===== config.mk =====
export PLATFORM = asap7
export DESIGN_NAME = fft_stage_sequencer
export DESIGN_NICKNAME = d
export VERILOG_FILES = /design/src/rtl/fft_stage_sequencer.sv
export SDC_FILE = /design/constraint.sdc
export NUM_CORES = 1
export LEC_CHECK = 0
export BUFFER_PORTS_ARGS = -buffer_cell BUFx4_ASAP7_75t_R
export CAP_MARGIN = 30
export CORE_MARGIN = 1.2
export CORE_UTILIZATION = 41
export CORNER = TC
export CTS_CLUSTER_DIAMETER = 8
export DETAILED_ROUTE_END_ITERATION = 16
export GPL_ROUTABILITY_DRIVEN = 0
export GPL_TIMING_DRIVEN = 0
export HOLD_SLACK_MARGIN = 5.0
export PLACE_DENSITY = 0.68
export SETUP_SLACK_MARGIN = 50.0
export SLEW_MARGIN = 30
export SYNTH_ARGS = -nofsm -noshare
export SYNTH_HDL_FRONTEND = slang
export SYNTH_SLANG_ARGS = --single-unit

===== constraint.sdc =====
# times in ps, capacitances in fF
create_clock -name clk -period 680 [get_ports clk]
set_input_delay 34 -clock clk [delete_from_list [all_inputs] [get_ports clk]]
set_output_delay 34 -clock clk [all_outputs]
set_load 1 [all_outputs]

===== src/rtl/fft_stage_sequencer.sv =====
// fft_stage_sequencer: generates every radix-2 butterfly operand pair and its
// twiddle index, stage by stage, for an in-place FFT over SAMPLES points.
// Optional macro FFT_SEQ_STAGE_BARRIER_EN: adds a pipe_idle input and a
// BARRIER state that waits for the butterfly pipeline to drain after each stage.
module fft_stage_sequencer #(
  parameter int SAMPLES = 16,
  parameter int WIDTH   = 3,
  parameter int LOG2N   = $clog2(SAMPLES)
) (
  input  logic             clk,
  input  logic             rst,
  input  logic             start,
  output logic             busy,
  output logic             done,
  output logic             pair_valid,
  input  logic             pair_ready,
`ifdef FFT_SEQ_STAGE_BARRIER_EN
  input  logic             pipe_idle,
`endif
  output logic [LOG2N-1:0] idx_a,
  output logic [LOG2N-1:0] idx_b,
  output logic [LOG2N-2:0] tw_idx,
  output logic [LOG2N-1:0] stage,
  output logic             last_pair
);

  // WIDTH only sizes the external datapath; it is checked here for sanity.
  if (SAMPLES < 4 || SAMPLES > 1024 || (SAMPLES & (SAMPLES - 1)) != 0 ||
      LOG2N != $clog2(SAMPLES) || WIDTH < 1) begin : g_param_check
    $error("fft_stage_sequencer: illegal parameter combination");
  end

  typedef enum logic [1:0] {
    ST_IDLE,
    ST_RUN,
    ST_DONE
`ifdef FFT_SEQ_STAGE_BARRIER_EN
    , ST_BARRIER
`endif
  } state_t;

  state_t           state_reg, state_next;
  logic [LOG2N-1:0] s_reg, s_next;
  logic [LOG2N-2:0] g_reg, g_next;
  logic [LOG2N-2:0] j_reg, j_next;
  logic [LOG2N-1:0] idx_a_reg, idx_a_next;
  logic [LOG2N-1:0] idx_b_reg, idx_b_next;
  logic [LOG2N-2:0] tw_reg, tw_next;
  logic             load;
  logic [LOG2N-1:0] span, grp_cnt, span_next, tw_shift;
  logic             j_last, g_last, s_last;

  // Position within the current stage: end of butterfly run, group, stage.
  always_comb begin
    span    = LOG2N'(1) << s_reg;
    grp_cnt = LOG2N'(SAMPLES / 2) >> s_reg;
    j_last  = ({1'b0, j_reg} == span - 1'b1);
    g_last  = ({1'b0, g_reg} == grp_cnt - 1'b1);
    s_last  = (s_reg == LOG2N'(LOG2N - 1));
  end

  // Next state and counter advance; counters move only on start or transfer.
  always_comb begin
    state_next = state_reg;
    s_next     = s_reg;
    g_next     = g_reg;
    j_next     = j_reg;
    load       = 1'b0;
    case (state_reg)
      ST_IDLE: begin
        if (start) begin
          state_next = ST_RUN;
          s_next     = '0;
          g_next     = '0;
          j_next     = '0;
          load       = 1'b1;
        end
      end
      ST_RUN: begin
        if (pair_ready) begin
          load = 1'b1;
          if (!j_last) begin
            j_next = j_reg + 1'b1;
          end else if (!g_last) begin
            j_next = '0;
            g_next = g_reg + 1'b1;
          end else begin
            j_next = '0;
            g_next = '0;
            // After the final stage the counters fold back to zero, which
            // also tells the barrier that the transform is complete.
            s_next = s_last ? '0 : s_reg + 1'b1;
`ifdef FFT_SEQ_STAGE_BARRIER_EN
            state_next = ST_BARRIER;
`else
            if (s_last) state_next = ST_DONE;
`endif
          end
        end
      end
      ST_DONE: state_next = ST_IDLE;
`ifdef FFT_SEQ_STAGE_BARRIER_EN
      ST_BARRIER: begin
        if (pipe_idle) state_next = (s_reg == '0) ? ST_DONE : ST_RUN;
      end
`endif
      default: state_next = ST_IDLE;
    endcase
  end

  // Addresses and twiddle index for the pair the counters will point at next.
  always_comb begin
    span_next  = LOG2N'(1) << s_next;
    tw_shift   = LOG2N'(LOG2N - 1) - s_next;
    idx_a_next = ((LOG2N'(g_next) << 1) << s_next) + LOG2N'(j_next);
    idx_b_next = idx_a_next + span_next;
    tw_next    = j_next << tw_shift;
  end

  // State, counters and registered pair outputs; held while stalled.
  always_ff @(posedge clk or posedge rst) begin
    if (rst) begin
      state_reg <= ST_IDLE;
      s_reg     <= '0;
      g_reg     <= '0;
      j_reg     <= '0;
      idx_a_reg <= '0;
      idx_b_reg <= '0;
      tw_reg    <= '0;
    end else begin
      state_reg <= state_next;
      if (load) begin
        s_reg     <= s_next;
        g_reg     <= g_next;
        j_reg     <= j_next;
        idx_a_reg <= idx_a_next;
        idx_b_reg <= idx_b_next;
        tw_reg    <= tw_next;
      end
    end
  end

`ifdef FFT_SEQ_STAGE_BARRIER_EN
  assign busy = (state_reg == ST_RUN) || (state_reg == ST_BARRIER);
`else
  assign busy = (state_reg == ST_RUN);
`endif
  assign done       = (state_reg == ST_DONE);
  assign pair_valid = (state_reg == ST_RUN);
  assign last_pair  = (state_reg == ST_RUN) && s_last && g_last && j_last;
  assign idx_a      = idx_a_reg;
  assign idx_b      = idx_b_reg;
  assign tw_idx     = tw_reg;
  assign stage      = s_reg;

endmodule


===== asap7_excerpts/config.mk =====
# Excerpt of asap7/config.mk
# The design's config.mk overrides what is set with ?=.
export DONT_USE_CELLS          = *x1p*_ASAP7* *xp*_ASAP7*
export DONT_USE_CELLS          += SDF* ICG*
export IO_PLACER_H             ?= M4
export IO_PLACER_V             ?= M5
export PLACE_DENSITY ?= 0.60
export MIN_ROUTING_LAYER       ?= M2
export MIN_CLK_ROUTING_LAYER   ?= M4
export MAX_ROUTING_LAYER       ?= M7

===== asap7_excerpts/tech.lef =====
# Excerpt of asap7/lef/asap7_tech_1x_201209.lef
LAYER M2
  TYPE ROUTING ;
  DIRECTION HORIZONTAL ;
  WIDTH 0.018 ;
  PITCH 0.045 0.036 ;
END M2
LAYER M3
  TYPE ROUTING ;
  DIRECTION VERTICAL ;
  PITCH 0.036 ;
  WIDTH 0.018 ;
END M3
LAYER M4
  TYPE ROUTING ;
  DIRECTION HORIZONTAL ;
  PITCH 0.048 ;
  WIDTH 0.024 ;
END M4
LAYER M5
  TYPE ROUTING ;
  DIRECTION VERTICAL ;
  PITCH 0.048 ;
  WIDTH 0.024 ;
END M5
LAYER M6
  TYPE ROUTING ;
  DIRECTION HORIZONTAL ;
  PITCH 0.064 ;
  WIDTH 0.032 ;
END M6
LAYER M7
  TYPE ROUTING ;
  DIRECTION VERTICAL ;
  PITCH 0.064 ;
  WIDTH 0.032 ;
  TYPE ROUTING ;
  DIRECTION VERTICAL ;
END M7
# Excerpt of asap7/lef/asap7sc7p5t_28_R_1x_220121a.lef
SITE asap7sc7p5t
  CLASS CORE ;
  SIZE 0.054 BY 0.270 ;
END asap7sc7p5t

===== asap7_excerpts/setRC.tcl =====
# Excerpt of asap7/setRC.tcl
# kohm/um and fF/um, for estimates until the routed wires are extracted.
set_layer_rc -layer M2 -resistance 4.62311E-02 -capacitance 1.84542E-01
set_layer_rc -layer M3 -resistance 3.63251E-02 -capacitance 1.53955E-01
set_layer_rc -layer M4 -resistance 2.03083E-02 -capacitance 1.89434E-01
set_layer_rc -layer M5 -resistance 1.93005E-02 -capacitance 1.71593E-01
set_layer_rc -layer M6 -resistance 1.18619E-02 -capacitance 1.76146E-01
set_layer_rc -layer M7 -resistance 1.25311E-02 -capacitance 1.47030E-01
set_wire_rc -signal -resistance 3.23151E-02 -capacitance 1.73323E-01
set_wire_rc -clock -resistance 5.13971E-02 -capacitance 1.44549E-01

===== asap7_excerpts/cells.lib =====
/* Excerpt of the cell library that the flow read, with its values unchanged. Cells: for some kinds
   of gate, the type with the most total area after synthesis (run 1). Some cells of the worst setup
   path after layout (run 1) are included. Delay tables are given for some arcs of that path. All
   files have the units and conditions of the first. Everything else is left out. */
/* asap7/lib/NLDM/asap7sc7p5t_INVBUF_RVT_TT_nldm_220122.lib.gz */
library (asap7sc7p5t_INVBUF_RVT_TT_nldm_211120) {
  delay_model : table_lookup;
  capacitive_load_unit (1,ff);
  leakage_power_unit : "1pW";
  time_unit : "1ps";
  voltage_unit : "1V";
  nom_temperature : 25;
  nom_voltage : 0.7;
  operating_conditions (PVT_0P7V_25C) {
    process : 1;
    temperature : 25;
    voltage : 0.7;
  }
  cell (INVx1_ASAP7_75t_R) {
    area : 0.04374;
    leakage_power () {
      value : 51.1588;
    }
    pin (Y) {
      direction : output;
      function : "!A";
    }
    pin (A) {
      direction : input;
      capacitance : 0.619928;
      rise_capacitance : 0.619928;
      fall_capacitance : 0.619647;
    }
  }
}
/* asap7/lib/NLDM/asap7sc7p5t_SEQ_RVT_TT_nldm_220123.lib */
library (asap7sc7p5t_SEQ_RVT_TT_nldm_220123) {
  cell (DFFASRHQNx1_ASAP7_75t_R) {
    area : 0.37908;
    leakage_power () {
      value : 288.555;
    }
    pin (QN) {
      direction : output;
      function : "IQN";
    }
    pin (CLK) {
      direction : input;
      capacitance : 0.462899;
      rise_capacitance : 0.462899;
      fall_capacitance : 0.461096;
    }
    pin (D) {
      direction : input;
      capacitance : 0.561679;
      rise_capacitance : 0.561679;
      fall_capacitance : 0.558755;
    }
    pin (RESETN) {
      direction : input;
      capacitance : 0.73979;
      rise_capacitance : 0.73979;
      fall_capacitance : 0.737324;
    }
    pin (SETN) {
      direction : input;
      capacitance : 1.07945;
      rise_capacitance : 1.07724;
      fall_capacitance : 1.07945;
    }
    ff (IQN,IQNN) {
      clear : "!SETN";
      clocked_on : "CLK";
      next_state : "!D";
      preset : "!RESETN";
    }
  }
}
/* asap7/lib/NLDM/asap7sc7p5t_SIMPLE_RVT_TT_nldm_211120.lib.gz */
library (asap7sc7p5t_SIMPLE_RVT_TT_nldm_211120) {
  lu_table_template (delay_template_7x7_x1) {
    variable_1 : input_net_transition;
    variable_2 : total_output_net_capacitance;
  }
  cell (AND2x2_ASAP7_75t_R) {
    area : 0.08748;
    leakage_power () {
      value : 149.786;
    }
    pin (Y) {
      direction : output;
      function : "(A * B)";
    }
    pin (A) {
      direction : input;
      capacitance : 0.483326;
      rise_capacitance : 0.483326;
      fall_capacitance : 0.470103;
    }
    pin (B) {
      direction : input;
      capacitance : 0.526322;
      rise_capacitance : 0.526025;
      fall_capacitance : 0.526322;
    }
  }
  cell (FAx1_ASAP7_75t_R) {
    area : 0.20412;
    pin (CON) {
      direction : output;
      function : "(!A * !B) + (!A * !CI) + (!B * !CI)";
    }
    pin (SN) {
      direction : output;
      function : "(A * B * !CI) + (A * !B * CI) + (!A * B * CI) + (!A * !B * !CI)";
      timing () {
        related_pin : "A";
        timing_sense : non_unate;
        timing_type : combinational;
        cell_fall (delay_template_7x7_x1) {
          index_1 ("5, 10, 20, 40, 80, 160, 320");
          index_2 ("0.72, 1.44, 2.88, 5.76, 11.52, 23.04, 46.08");
          values ( \
            "37.6963, 51.3093, 78.3153, 132.082, 239.667, 454.562, 884.123", \
            "39.3548, 52.9734, 79.995, 133.815, 240.946, 456.238, 885.907", \
            "42.1307, 55.8425, 82.9065, 136.755, 244.419, 459.025, 888.839", \
            "47.0917, 61.0362, 88.2461, 142.136, 249.527, 464.648, 894.369", \
            "55.6047, 70.3093, 98.3887, 152.604, 260.306, 474.938, 904.878", \
            "67.7653, 84.6533, 115.676, 172.79, 281.678, 496.243, 925.904", \
            "84.3929, 104.556, 141.272, 205.153, 319.879, 538.53, 966.149" \
          );
        }
      }
    }
    pin (A) {
      direction : input;
      capacitance : 1.82696;
      rise_capacitance : 1.82329;
      fall_capacitance : 1.82696;
    }
    pin (B) {
      direction : input;
      capacitance : 1.99671;
      rise_capacitance : 1.99586;
      fall_capacitance : 1.99671;
    }
    pin (CI) {
      direction : input;
      capacitance : 1.49446;
      rise_capacitance : 1.4923;
      fall_capacitance : 1.49446;
    }
  }
  cell (NAND2x1_ASAP7_75t_R) {
    area : 0.08748;
    pin (Y) {
      direction : output;
      function : "(!A) + (!B)";
      timing () {
        related_pin : "A";
        timing_sense : negative_unate;
        timing_type : combinational;
        cell_rise (delay_template_7x7_x1) {
          index_1 ("5, 10, 20, 40, 80, 160, 320");
          index_2 ("0.72, 1.44, 2.88, 5.76, 11.52, 23.04, 46.08");
          values ( \
            "10.3771, 13.3413, 19.1228, 30.5845, 53.379, 98.8811, 189.833", \
            "12.0925, 15.154, 20.9162, 32.3863, 55.2153, 100.62, 191.583", \
            "15.7507, 18.7545, 24.5881, 36.0576, 58.8838, 104.254, 195.214", \
            "21.3315, 25.3203, 32.1452, 43.7216, 66.2966, 111.945, 202.613", \
            "29.1912, 34.8475, 43.9521, 58.3469, 81.6269, 126.7, 217.199", \
            "40.4332, 48.1528, 60.5689, 80.4883, 110.823, 157.212, 247.532", \
            "57.4361, 67.6185, 84.5849, 111.54, 153.242, 214.379, 309.309" \
          );
        }
      }
    }
    pin (A) {
      direction : input;
      capacitance : 0.990183;
      rise_capacitance : 0.990183;
      fall_capacitance : 0.953971;
    }
    pin (B) {
      direction : input;
      capacitance : 0.990331;
      rise_capacitance : 0.988843;
      fall_capacitance : 0.990331;
    }
  }
}

* Word-level counts from Yosys, hierarchy flattened *
Cells that the tools add are included.

word-level totals
  input bits = 4
  flip-flop bits (word level) = 23
  logic and storage cells = 59

operators by class
  eq/ne operators = 10
  reductions and logical operators = 5
  add/sub/neg operators = 8
  muxes and demuxes = 24
  shift operators = 5

operator list
  operator                                                            number
  3-bit two-way mux                                                   7
  4-bit two-way mux                                                   5
  3-bit one-hot mux with 2 select lines                               2
  2-bit two-way mux                                                   5
  3-bit by 4-bit == test with 1-bit output                            2
  2-bit by 1-bit != test with 1-bit output, second input constant     4
  4-bit one-hot mux with 2 select lines                               1
  1-bit by 4-bit left shift with 4-bit output, first input constant   2
  4-bit by 1-bit subtractor with 4-bit output, second input constant  2
  3-bit by 1-bit adder with 3-bit output, second input constant       2
  5-bit AND reduction                                                 1
  4-bit by 1-bit adder with 4-bit output, second input constant       1
  4-bit by 3-bit adder with 4-bit output                              1
  4-bit adder                                                         1
  4-bit by 2-bit == test with 1-bit output, second input constant     1
  2-bit one-hot mux with 2 select lines                               1
  3-bit by 4-bit left shift with 3-bit output                         1
  4-bit by 4-bit left shift with 4-bit output                         1
  4-bit by 4-bit right shift with 4-bit output, first input constant  1
  2-bit by 4-bit subtractor with 4-bit output, first input constant   1
  1-bit logical AND                                                   3
  2-bit by 1-bit == test with 1-bit output, second input constant     1
  2-bit == test, second input constant                                1
  2-bit zero test                                                     1
  3 further kinds                                                     4

* Depth between registers and ports, before layout *
Gate-level depths: netlist (run 1).

  depth after elaboration = 10
  depth in mapped cells = 16
  gate-level depth less buffers = 15

* Worst setup path before layout (run 1) *
No wires, ideal clock.

  kind = reg2reg
  from = reg s_reg[0], in the netlist stage[0]
  to = reg idx_b_reg[3], in the netlist idx_b[3]
  slack = 185.1 ps
  library setup time = 19.0 ps
  arrival = 475.9 ps
  cell stages (with the launch flop) = 16
  clock period less this slack = 494.9 ps
  data required time = 661.0 ps
  path buffers = 2
  cell sequence = DFFASRHQNx1 BUFx6f XNOR2x1 OR3x1 AO211x2 OR3x1 AO22x2 BUFx6f AND2x2 AND3x4 FAx1 INVx1 FAx1 INVx1 AND4x1 OA31x2

on the way
  word-level cells in the longest chain between the ends = 10
  elaborated cells between the ends (all ways) = 25

RTL lines
  item                                                                                            RTL line  RTL
  start, declared                                                                                 43        logic [LOG2N-1:0] s_reg, s_next;
  start signal, assigned                                                                          133       s_reg <= s_next;
  4-bit by 4-bit right shift with 4-bit output                                                    56        grp_cnt = LOG2N'(SAMPLES / 2) >> s_reg;
  4-bit by 1-bit subtractor with 4-bit output                                                     58        g_last = ({1'b0, g_reg} == grp_cnt - 1'b1);
  3-bit by 4-bit == test with 1-bit output                                                        58
  3-bit two-way mux or 4-bit two-way mux (tied branches)                                          84        end else if (!g_last) begin
  3-bit two-way mux or 4-bit two-way mux (tied branches)                                          82        if (!j_last) begin
  3-bit two-way mux or 4-bit two-way mux (tied branches)                                          80        if (pair_ready) begin
  3-bit one-hot mux with 2 select lines or 4-bit one-hot mux with 2 select lines (tied branches)  69        case (state_reg)
  4-bit by 4-bit left shift with 4-bit output                                                     115       idx_a_next = ((LOG2N'(g_next) << 1) << s_next) + LOG2N'(j_next);
  4-bit by 3-bit adder with 4-bit output *                                                        115
  net idx_a_next[2]                                                                               46        logic [LOG2N-1:0] idx_a_reg, idx_a_next;
  4-bit adder *                                                                                   116       idx_b_next = idx_a_next + span_next;
  end signal, assigned                                                                            137       idx_b_reg <= idx_b_next;
  end, declared                                                                                   47        logic [LOG2N-1:0] idx_b_reg, idx_b_next;

Mark *: on every way through the listed nets, which the timed path passes. The rest lies on a longest branch.
A chain may end at the register's enable or synchronous reset.

* Worst setup path in the final report (run 1) *
  from = reg s_reg[1], in the netlist stage[1]
  to = reg idx_b_reg[2], in the netlist idx_b[2]

The elaborated chain is that of the path after synthesis.

* Use of the excerpt's cells after synthesis (run 1) *
cells by type
  cell type         number  area of all instances (um^2)
  DFFASRHQNx1       22      8.340
  AND2x2            16      1.400
  INVx1             28      1.225
  NAND2x1           9       0.787
  FAx1              3       0.612
  other types (34)  119     13.661
  all cells         197     26.025

* Slew, load and delay along the final worst setup path (run 1) *
Loads are pin plus wire capacitance. Wire resistance can move a delay away from a plain table lookup.

launch
  kind = reg2reg
  clock arrival at the launching flip-flop = 50.6 ps

arc by arc
  cell type    arc        edges         input wire delay (ps)  input transition (ps)  fanout  load (fF)  cell delay (ps)  arrival at the output (ps)
  DFFASRHQNx1  CLK to QN  rise to fall  0.0                    44.0                   1       1.34       68.8             119.4
  BUFx6f       A to Y     fall to fall  0.1                    26.7                   7       9.61       26.9             146.4
  AND2x4       B to Y     fall to fall  2.4                    19.2                   1       0.59       20.9             169.7
  OA211x2      A2 to Y    fall to fall  0.0                    6.1                    3       2.92       35.8             205.5
  AOI211x1     B to Y     fall to rise  0.2                    21.0                   7       6.78       51.9             257.6
  NOR2x1       B to Y     rise to fall  0.4                    98.1                   4       2.75       36.8             294.8
  AO21x1       A2 to Y    fall to fall  0.2                    40.8                   1       0.67       28.2             323.2
  AO21x1       A2 to Y    fall to fall  0.1                    10.2                   1       0.80       20.7             344.0
  BUFx3        A to Y     fall to fall  0.1                    10.4                   5       4.43       22.4             366.5
  AND3x4       A to Y     fall to fall  0.7                    15.7                   2       4.18       28.7             395.8
  FAx1         B to CON   fall to rise  0.1                    14.5                   3       1.97       33.5             429.4
  FAx1         CON to SN  rise to fall  0.0                    53.1                   1       0.69       19.9             449.3
  INVx1        A to Y     fall to rise  0.0                    25.9                   2       2.66       22.2             471.5
  FAx1         A to SN    rise to fall  0.2                    29.3                   1       1.22       53.8             525.5
  NAND2x1      A to Y     fall to rise  0.1                    40.7                   1       0.67       21.2             546.7
  OA21x2       B to Y     rise to rise  0.1                    20.4                   1       0.86       23.8             570.6

end of the path
  arrival = 570.7 ps
  data required time = 720.7 ps
  slack = 150.0 ps

==> results of run 1 <==
-- cell families (layout without fill, tap and decap cells) --
| family | count (synthesis) | after routing | share of synthesized area [%] |
|---|---|---|---|
| other cells | 1 | 22 | 0.168 |
| simple gates | 72 | 72 | 26.8 |
| fa+ha+maj | 3 | 3 | 2.35 |
| buf+inv | 47 | 73 | 11.8 |
| compound gates | 47 | 47 | 23.7 |
| xor+xnor | 5 | 5 | 3.19 |
| flops | 22 | 22 | 32.0 |
-- metrics by stage --
stage                     instances  hold WS, ps  worst slack, ps
after detailed placement        296         69.4              157
after floorplan                 218         56.4              185
after global routing            300         34.6              125
after global placement          296         69.4              157
after CTS                       300         35.2              151
final                           300         32.4              150
-- report_power, final --
part | internal (mW) | switching, mW
Clock | 0.00522 | 0.0129
Sequential | 0.0532 | 0.00957
Combinational | 0.109 | 0.105
-- layout make-up --
class,instances,share of cell area (%)
Inverter,31,4.59
Timing Repair Buffer,22,7.22
Clock inverter,1,0.234
Tie cell,22,3.09
Sequential cell,22,26.8
Tap cell,56,5.25
Clock buffer,3,0.703
Buffer,16,5.25
Multi-Input combinational cell,127,46.9
-- worst max-delay path, stage by stage, from the launching register on --
cell	delay, ps
DFFASRHQNx1	69
BUFx6f	27
AND2x4	21
OA211x2	36
AOI211x1	52
NOR2x1	37
AO21x1	28
AO21x1	21
BUFx3	22
AND3x4	29
FAx1	53
INVx1	22
FAx1	54
NAND2x1	21
OA21x2	24
-- cell usage in the layout, fill, tap and decap left out, drive strengths merged, types with 8 or more instances in the layout --
| master | count |
|---|---|
| AO21 | 13 |
| NOR2 | 11 |
| DFFASRHQN | 22 |
| AND2 | 17 |
| AND3 | 15 |
| OA21 | 8 |
| INV | 32 |
| TIEHI | 22 |
| BUF | 41 |
| NAND2 | 9 |
-- layer usage --
metal / share of wire [%] / wire (um) / up-vias / GRT usage [%]
M6: 0 / 0 / 0 / 0
M4: 5.1 / 24 / 18 / 1.22
M1: - / - / 715 / -
M3: 48 / 228 / 65 / 10.9
M7: 0 / 0 / - / 0
M2: 43 / 205 / 1015 / 13.2
M5: 3.4 / 16 / 0 / 1.61
-- worst max path at each step --
stage,startpoint,end,slack [ps],cells after the start
global route,stage[1],idx_b[2],125,14
detailed placement,stage[1],idx_b[2],157,14
global placement,stage[1],idx_b[2],157,14
floorplan,stage[0],idx_b[3],185,15
CTS,stage[1],idx_b[2],151,14
finish,stage[1],idx_b[2],150,14
==> results.ini, run 1 <==
[setup_path]
path_max_fanout=7
cp.required_ps=721
cp-end-kind=flip-flop
start_kind=flip-flop
crit_type=flip-flop to flip-flop
rr_worst_depth=14
r2r_start=stage[1]
cp.arrival_ps=571
r2r_end=idx_b[2]
r2r_slack_ps=150

[global_route]
grt_pass1_wl_um=799
grt_overflow=0
grtUsageTotal_pct=5.56
grt_pass1_vias=1733
grt_max_degree=23

[finish]
area_growth_pct=19.6
final_cell_area_um2=31.1
diodes=0
fillerInstances=334
drive_gt1_share_pct=38.5
utilization_pct=52.2
multi_input_area_um2=14.6
final-seq-area_um2=8.34
finalNetCount=252

[sta]
fin_crit_sh_pct=77.9
rsz0062_at_grt=false
fin_crit_ps=530
finalSetupViolCount=0
slew_headroom_pct=39.6
max_freq_mhz=1890
fin_setup_tns_ps=0
clock-skew-final_ps=5.92
worst_pin_slew_ps=193
drv_slew=0
hold_violations=0

[route]
totalWireLength_um=475
drc=0
drtIter0Drc=26
vias_per_cell=6.04
drtAntennaViolNets=0
vias=1813
drtPass1Iterations=3
avgRoutedWirePerCell_um=1.58

[synth]
synth_area_um2=26.0
seq_area_frac_synth_pct=32.0
synth_common_cells=INVx1, DFFASRHQNx1, AND2x2
synth_area_leader_cell=DFFASRHQNx1
yosys_warnings=1
yosysMostFrequentCell=INVx1
synthCells=197
synth_cell_types=39
ys_seq_elements=22
synthFlopType=DFFASRHQNx1
synth_top_area_share_pct=32.0
synth_area_leaders=DFFASRHQNx1, AND2x2, AND3x1
synth-async-reset-ratio_pct=100
syn_area_per_cell_um2=0.132

[power_and_ir_drop]
total_power_mw=0.295
p_leak_nw=24.8
p_per_area_mw_per_mm2=9490
irDropWorstVdd_mv=1.99

[floorplanning]
row_count=28
die_area_um2=107
ios=23
floorplan.initialDensity_pct=43.7
core_area_um2=59.6
die_h_um=10.4
die_w_um=10.4

[placement]
placed_area_um2=30.8
place_hpwl_um=368
numPortBuffers=22

[cts]
clock-root-buffer=BUFx2
ctsHoldBuffers=0
clk_latency_ps=51
cts.htree.levels=1
clk_transition_reported_paths_ps=44
postCtsSetupRepairBufs=0
clockBufferDepth=2
cts_resized=0
cts_tree=built
cts_made_buffers=3
clkSinkCount=22

[hold_path]
min_path_type=input pin to asynchronous set/reset pin

[job]
max_cap_viol_count=0

[outcome]
status=finished clean

No activity file was read; power rests on OpenSTA's default activity.
==> run 2, diff against run 1 <==
==> constraint.sdc (replaced) <==
# times in ps, capacitances in fF
create_clock -name clk -period 503 [get_ports clk]
set_input_delay 25.15 -clock clk [delete_from_list [all_inputs] [get_ports clk]]
set_output_delay 25.15 -clock clk [all_outputs]
set_load 1 [all_outputs]
==> run 2 against run 1 <==
Effect of this change: global-route usage is 0.41 points higher; cell count is 6.3% higher; non-clock buffer count is 19 higher; highest routed layer unchanged; sequential power is 34% higher; flip-flop and latch count stayed put; via count is 5.7% higher; clock-buffer cell count stayed put; first-iteration DRC count is 35% lower; worst hold slack worse by 8.4 ps; register-to-register slack worse by 150 ps; the flow now finishes with violations (negative setup slack).
==> results.ini, run 2 (synthesis gave the netlist of run 1 again) <==
[outcome]
status=finished, violations left
violations=negative setup slack

[placement]
place_hpwl_um=379
numPortBuffers=22
dp_slack_ps=-18.4

[setup_path]
cp-end-kind=flip-flop
rr_worst_depth=16
start_kind=flip-flop
cp.required_ps=542
crit_family=compound AO/OA/AOI/OAI gates
path_max_fanout=6
slowest_stage=DFFASRHQNx1
crit_path_cell_trace=BUFx6f, NOR2x2, OA211x2, AOI211x1, BUFx3, AO32x1, AO21x2, BUFx6f, OR2x2, OA211x2, FAx1, INVx1, FAx1, INVx1, AND4x1, OA31x2
cp.arrival_ps=546
r2r_end=idx_b[3]
r2r_start=stage[1]
slowest_delay_ps=68
timing.critical_path.buf_inv=5
r2r_slack_ps=-5
crit_type=flip-flop to flip-flop

[global_route]
grt_max_degree=23
grt_util_m2_pct=13.8
grtUsageTotal_pct=5.97
m4_usage_pct=1.15
grt_overflow=0
grt.busiest_layer=M2
grt_pass1_wl_um=853
grt_pass1_vias=1796
use_m3_pct=12.1

[cts]
cts_made_buffers=3
cts.htree.levels=1
clockBufferDepth=2
clk_latency_ps=50
clk_transition_reported_paths_ps=43
ctsHoldBuffers=0
clock-root-buffer=BUFx2
cts_tree=built
clkSinkCount=22

[route]
drc=0
totalWireLength_um=508
avgRoutedWirePerCell_um=1.59
drtPass1Iterations=3
vias_per_cell=6.01
drtAntennaViolNets=0
drtIter0Drc=17
vias=1916

[sta]
fin_crit_ps=508
rsz0062_at_grt=true
timing.final.ws_setup_ps=-4.63
hold_violations=0
worst_pin_slew_ps=190
finalSetupViolCount=1
slew_headroom_pct=40.5
max_freq_mhz=1970
fin_crit_sh_pct=101
clock-skew-final_ps=5.66
drv_slew=0

[finish]
finalNetCount=271
final_cell_mix=INVx1, BUFx3, DFFASRHQNx1, TIEHIx1, BUFx4
drive_gt1_share_pct=43.3
layout_commonest_cell=INVx1
diodes=0
area_growth_pct=26.4

[hold_path]
min_path_type=input pin to asynchronous set/reset pin

[power_and_ir_drop]
irDropWorstVdd_mv=3.14
p_per_area_mw_per_mm2=13100
total_power_mw=0.430
p_leak_nw=27.9

[floorplanning]
die_h_um=10.4
ios=23
floorplan.initialDensity_pct=43.7
die_area_um2=107
core_area_um2=59.6
die_w_um=10.4
row_count=28

[job]
max_cap_viol_count=0

[run 2: area by class of cell]
type,instances,area (um2)
Fill cell,350,26.7
Multi-Input combinational cell,127,14.6
Sequential cell,22,8.34
Timing Repair Buffer,41,3.91
Buffer,16,1.66
Tap cell,56,1.63
Inverter,31,1.46
Tie cell,22,0.962
Clock buffer,3,0.219
Clock inverter,1,0.0729
[run 2: how the worst max path moves through the flow]
stage	startpoint	to	depth (start not counted)
after floorplan	stage[1]	idx_b[3]	15
after global placement	stage[1]	idx_b[3]	15
after detailed placement	stage[1]	idx_b[3]	15
after CTS	stage[1]	idx_b[3]	16
after global routing	stage[1]	idx_b[3]	16
final	stage[1]	idx_b[3]	16
[run 2: power breakdown]
part / switching, mW / leakage [nW] / internal, mW
Clock: 0.0169 / 0.281 / 0.00705
Combinational: 0.150 / 24.1 / 0.172
Sequential: 0.0122 / 3.55 / 0.0719
Total: 0.179 / 27.9 / 0.251
[run 2: what timing repair did]
item                       CTS  global route
gates cloned                 0             0
gates resized for setup      3             1
pin swaps                   14            13
setup endpoints to repair    5             5
hold endpoints to repair     0             0
setup buffers               16             3
[run 2: per-stage QoR]
step	area [um2]	hold slack, ps	util (%)	setup TNS, ps	std cells
floorplan	27.0	47.6	-	0	218
global placement	30.9	69.2	51.8	-27.2	296
detailed placement	30.9	71.0	51.8	-29.6	296
CTS	32.6	25.1	54.7	-13.6	316
global route	32.9	23.8	55.2	-41.6	319
finish	32.9	24.0	55.2	-4.63	319
[run 2: metal layers]
layer  wire [um]  share of wire (%)
M4            32                6.3
M5            16                3.1
M6             0                  0
M2           207                 41
M7             0                  0
M3           251                 49
==> run 3, diff against run 2 <==
--- a/config.mk
+++ b/config.mk
@@ -5,6 +5,7 @@
 export SDC_FILE = /design/constraint.sdc
 export NUM_CORES = 1
 export LEC_CHECK = 0
+export ABC_AREA = 1
 export BUFFER_PORTS_ARGS = -buffer_cell BUFx4_ASAP7_75t_R
 export CAP_MARGIN = 30
 export CORE_MARGIN = 1.2
==> run 3 against run 2 <==
Effect of this change: power rose by 24%; the run still ends with negative setup slack unresolved; die area rose by 5.1%; global-route usage rose by 0.071 points; critical path depth rose by 3; clock-buffer cell count rose by 1; largest cell class unchanged; clock power rose by 23%; critical path type unchanged; synthesized area rose by 6.7%.
==> results.ini, run 3 <==
[outcome]
status=finished, violations left
violations=negative setup slack

[power_and_ir_drop]
irDropWorstVdd_mv=3.04
p_comb_share_pct=78.2
p_leak_nw=27.9
p_per_area_mw_per_mm2=15000
p_int_mw=0.293
swShare_pct=44.9
total_power_mw=0.532
pwr-share-seq_pct=16.3
switching_power_mw=0.239
power_frac_clock_pct=5.5

[route]
vias=1963
drtIter0Drc=29
totalWireLength_um=531
drtAntennaViolNets=0
drc=0
drtPass1Iterations=2
vias_per_cell=5.66
avgRoutedWirePerCell_um=1.53

[cts]
clk_transition_reported_paths_ps=40
cts_made_buffers=3
clockBufferDepth=2
cts_tree=built
clk_latency_ps=49
clkSinkCount=22
cts.htree.levels=1
clock-root-buffer=BUFx2

[sta]
timing.final.ws_setup_ps=-16.0
rsz0062_at_grt=true
drv_slew=0
worst_pin_slew_ps=189
hold_violations=0
finalSetupViolCount=1
max_freq_mhz=1930
fin_setup_tns_ps=-16.0
fin_crit_sh_pct=103
clock-skew-final_ps=4.13
slew_headroom_pct=40.9
fin_crit_ps=519

[floorplanning]
row_count=29
ios=23
core_area_um2=63.8
die_h_um=10.6
die_w_um=10.6
die_area_um2=113
floorplan.initialDensity_pct=43.5

[setup_path]
crit_type=flip-flop to flip-flop
cp.required_ps=537
cp-end-kind=flip-flop
path_max_fanout=5
cp.arrival_ps=553
start_kind=flip-flop

[finish]
layout_commonest_cell=INVx1
diodes=0
drive_gt1_share_pct=36.3
final_cell_mix=INVx1, BUFx4, BUFx3
utilization_pct=55.7
finalNetCount=297
area_growth_pct=28.1

[global_route]
grt_overflow=0
grt.busiest_layer=M2
grtUsageTotal_pct=6.04
grt_pass1_wl_um=869
grt_util_m2_pct=13.8
grt_pass1_vias=1861
use_m3_pct=12.3
m4_usage_pct=1.34
grt_max_degree=23

[synth]
synth-async-reset-ratio_pct=100
syn_area_per_cell_um2=0.129
synth_area_leader_cell=DFFASRHQNx1
synth_area_um2=27.8
yosys_warnings=1
seq_area_frac_synth_pct=30.0
synthCells=216
synth_top_area_share_pct=30.0
synth_common_cells=INVx1, DFFASRHQNx1, NAND2x1, NOR2x1, OAI21x1
synthFlopType=DFFASRHQNx1
synth_area_leaders=DFFASRHQNx1, INVx1, NAND2x1
ys_seq_elements=22
yosysMostFrequentCell=INVx1
synth_cell_types=34

[placement]
numPortBuffers=22
place_hpwl_um=388

[job]
max_cap_viol_count=0

[hold_path]
min_path_type=input pin to asynchronous set/reset pin

==> run 3: changes by cell type in the layout (fill, tap and decap cells not counted), moves of 7 or more <==
cell / delta
INVx1: +15
NAND2x1: +8
AND2x2: -7
OA21x2: -8
OAI21x1: +8
NOR2x1: +9
NAND2x2: +8
==> run 3: area by class of cell <==
| class | instances | area [um2] |
|---|---|---|
| fillers | 340 | 28.3 |
| multi-input cells | 134 | 16.0 |
| flip-flops and latches | 22 | 8.34 |
| repair buffers | 48 | 4.65 |
| inverters | 48 | 2.30 |
| well taps | 58 | 1.69 |
| plain buffers | 11 | 1.27 |
| tie cells | 22 | 0.962 |
| clock buffers | 4 | 0.394 |
==> run 3: worst max-delay path: stages, from the launching register on <==
cell and delay [ps]:
DFFASRHQNx1 73, BUFx12 36, NAND2x2 18, BUFx6f 20, AOI21x1 13, NOR3x2 25, NAND2x2 16, NAND2x2 19
NAND2x1 12, AO21x1 24, BUFx6f 20, INVx4 7, NOR2x1 9, AO21x1 22, AND2x2 22, FAx1 52
INVx1 23, FAx1 53, NOR2x1 15, AO21x1 18
==> run 3: cells by family after synthesis <==
family	Yosys count	share of synthesized area [%]
AND/OR/NAND/NOR	86	34.7
AO/OA/AOI/OAI	36	14.6
other	1	0.157
buffers and inverters	59	13.0
adder cells (fa/ha/maj)	3	2.20
XOR/XNOR	9	5.30
flip-flops	22	30.0
==> run 3: metrics by stage <==
stage               instances  setup slack, ps  hold WS (ps)  instance area, um2
CTS                       343            -13.9          26.1                35.2
global placement          317            -21.8          56.8                32.7
finish                    347            -16.0          25.3                35.6
detailed placement        317            -25.9          56.4                32.7
floorplan                 237             9.46          46.3                28.8
global route              347            -31.5          29.7                35.6
==> run 3: power groups by stage <==
stage / combinational (mW) / clock, mW / sequential [mW]
floorplan: 0.305 / 0 / 0.0893
global placement: 0.356 / 0 / 0.0906
detailed placement: 0.356 / 0 / 0.0908
CTS: 0.407 / 0.0300 / 0.0869
global route: 0.436 / 0.0313 / 0.0881
finish: 0.416 / 0.0295 / 0.0867
==> run 3: final timing paths <==
kind | from | to | slack (ps) | depth (start not counted)
setup / recovery | stage[1] | idx_b[2] | -16 | 19
hold / removal | rst | idx_a[2] | 25 | 2
setup reg to reg | stage[1] | idx_b[2] | -16 | 19
hold reg to reg | idx_a[3] | idx_a[3] | 53 | 1
max in group asynchronous | rst | stage[3] | 446 | 2
min in group clk | start | state_reg[1] | 37 | 5
==> run 3: routing by layer <==
| layer | wire, um | share of wire [%] | vias up |
|---|---|---|---|
| M5 | 14 | 2.6 | 0 |
| M3 | 262 | 49 | 84 |
| M6 | 0 | 0 | 0 |
| M7 | 0 | 0 | - |
| M1 | - | - | 780 |
| M4 | 36 | 6.8 | 13 |
| M2 | 217 | 41 | 1086 |
==> run 3: repair_timing <==
action | in CTS | in global routing
hold buffers | 0 | 0
setup buffers | 21 | 4
pin swaps | 21 | 7
endpoints found under the setup margin | 5 | 5
gates resized for setup | 2 | 0
gates cloned | 1 | 0
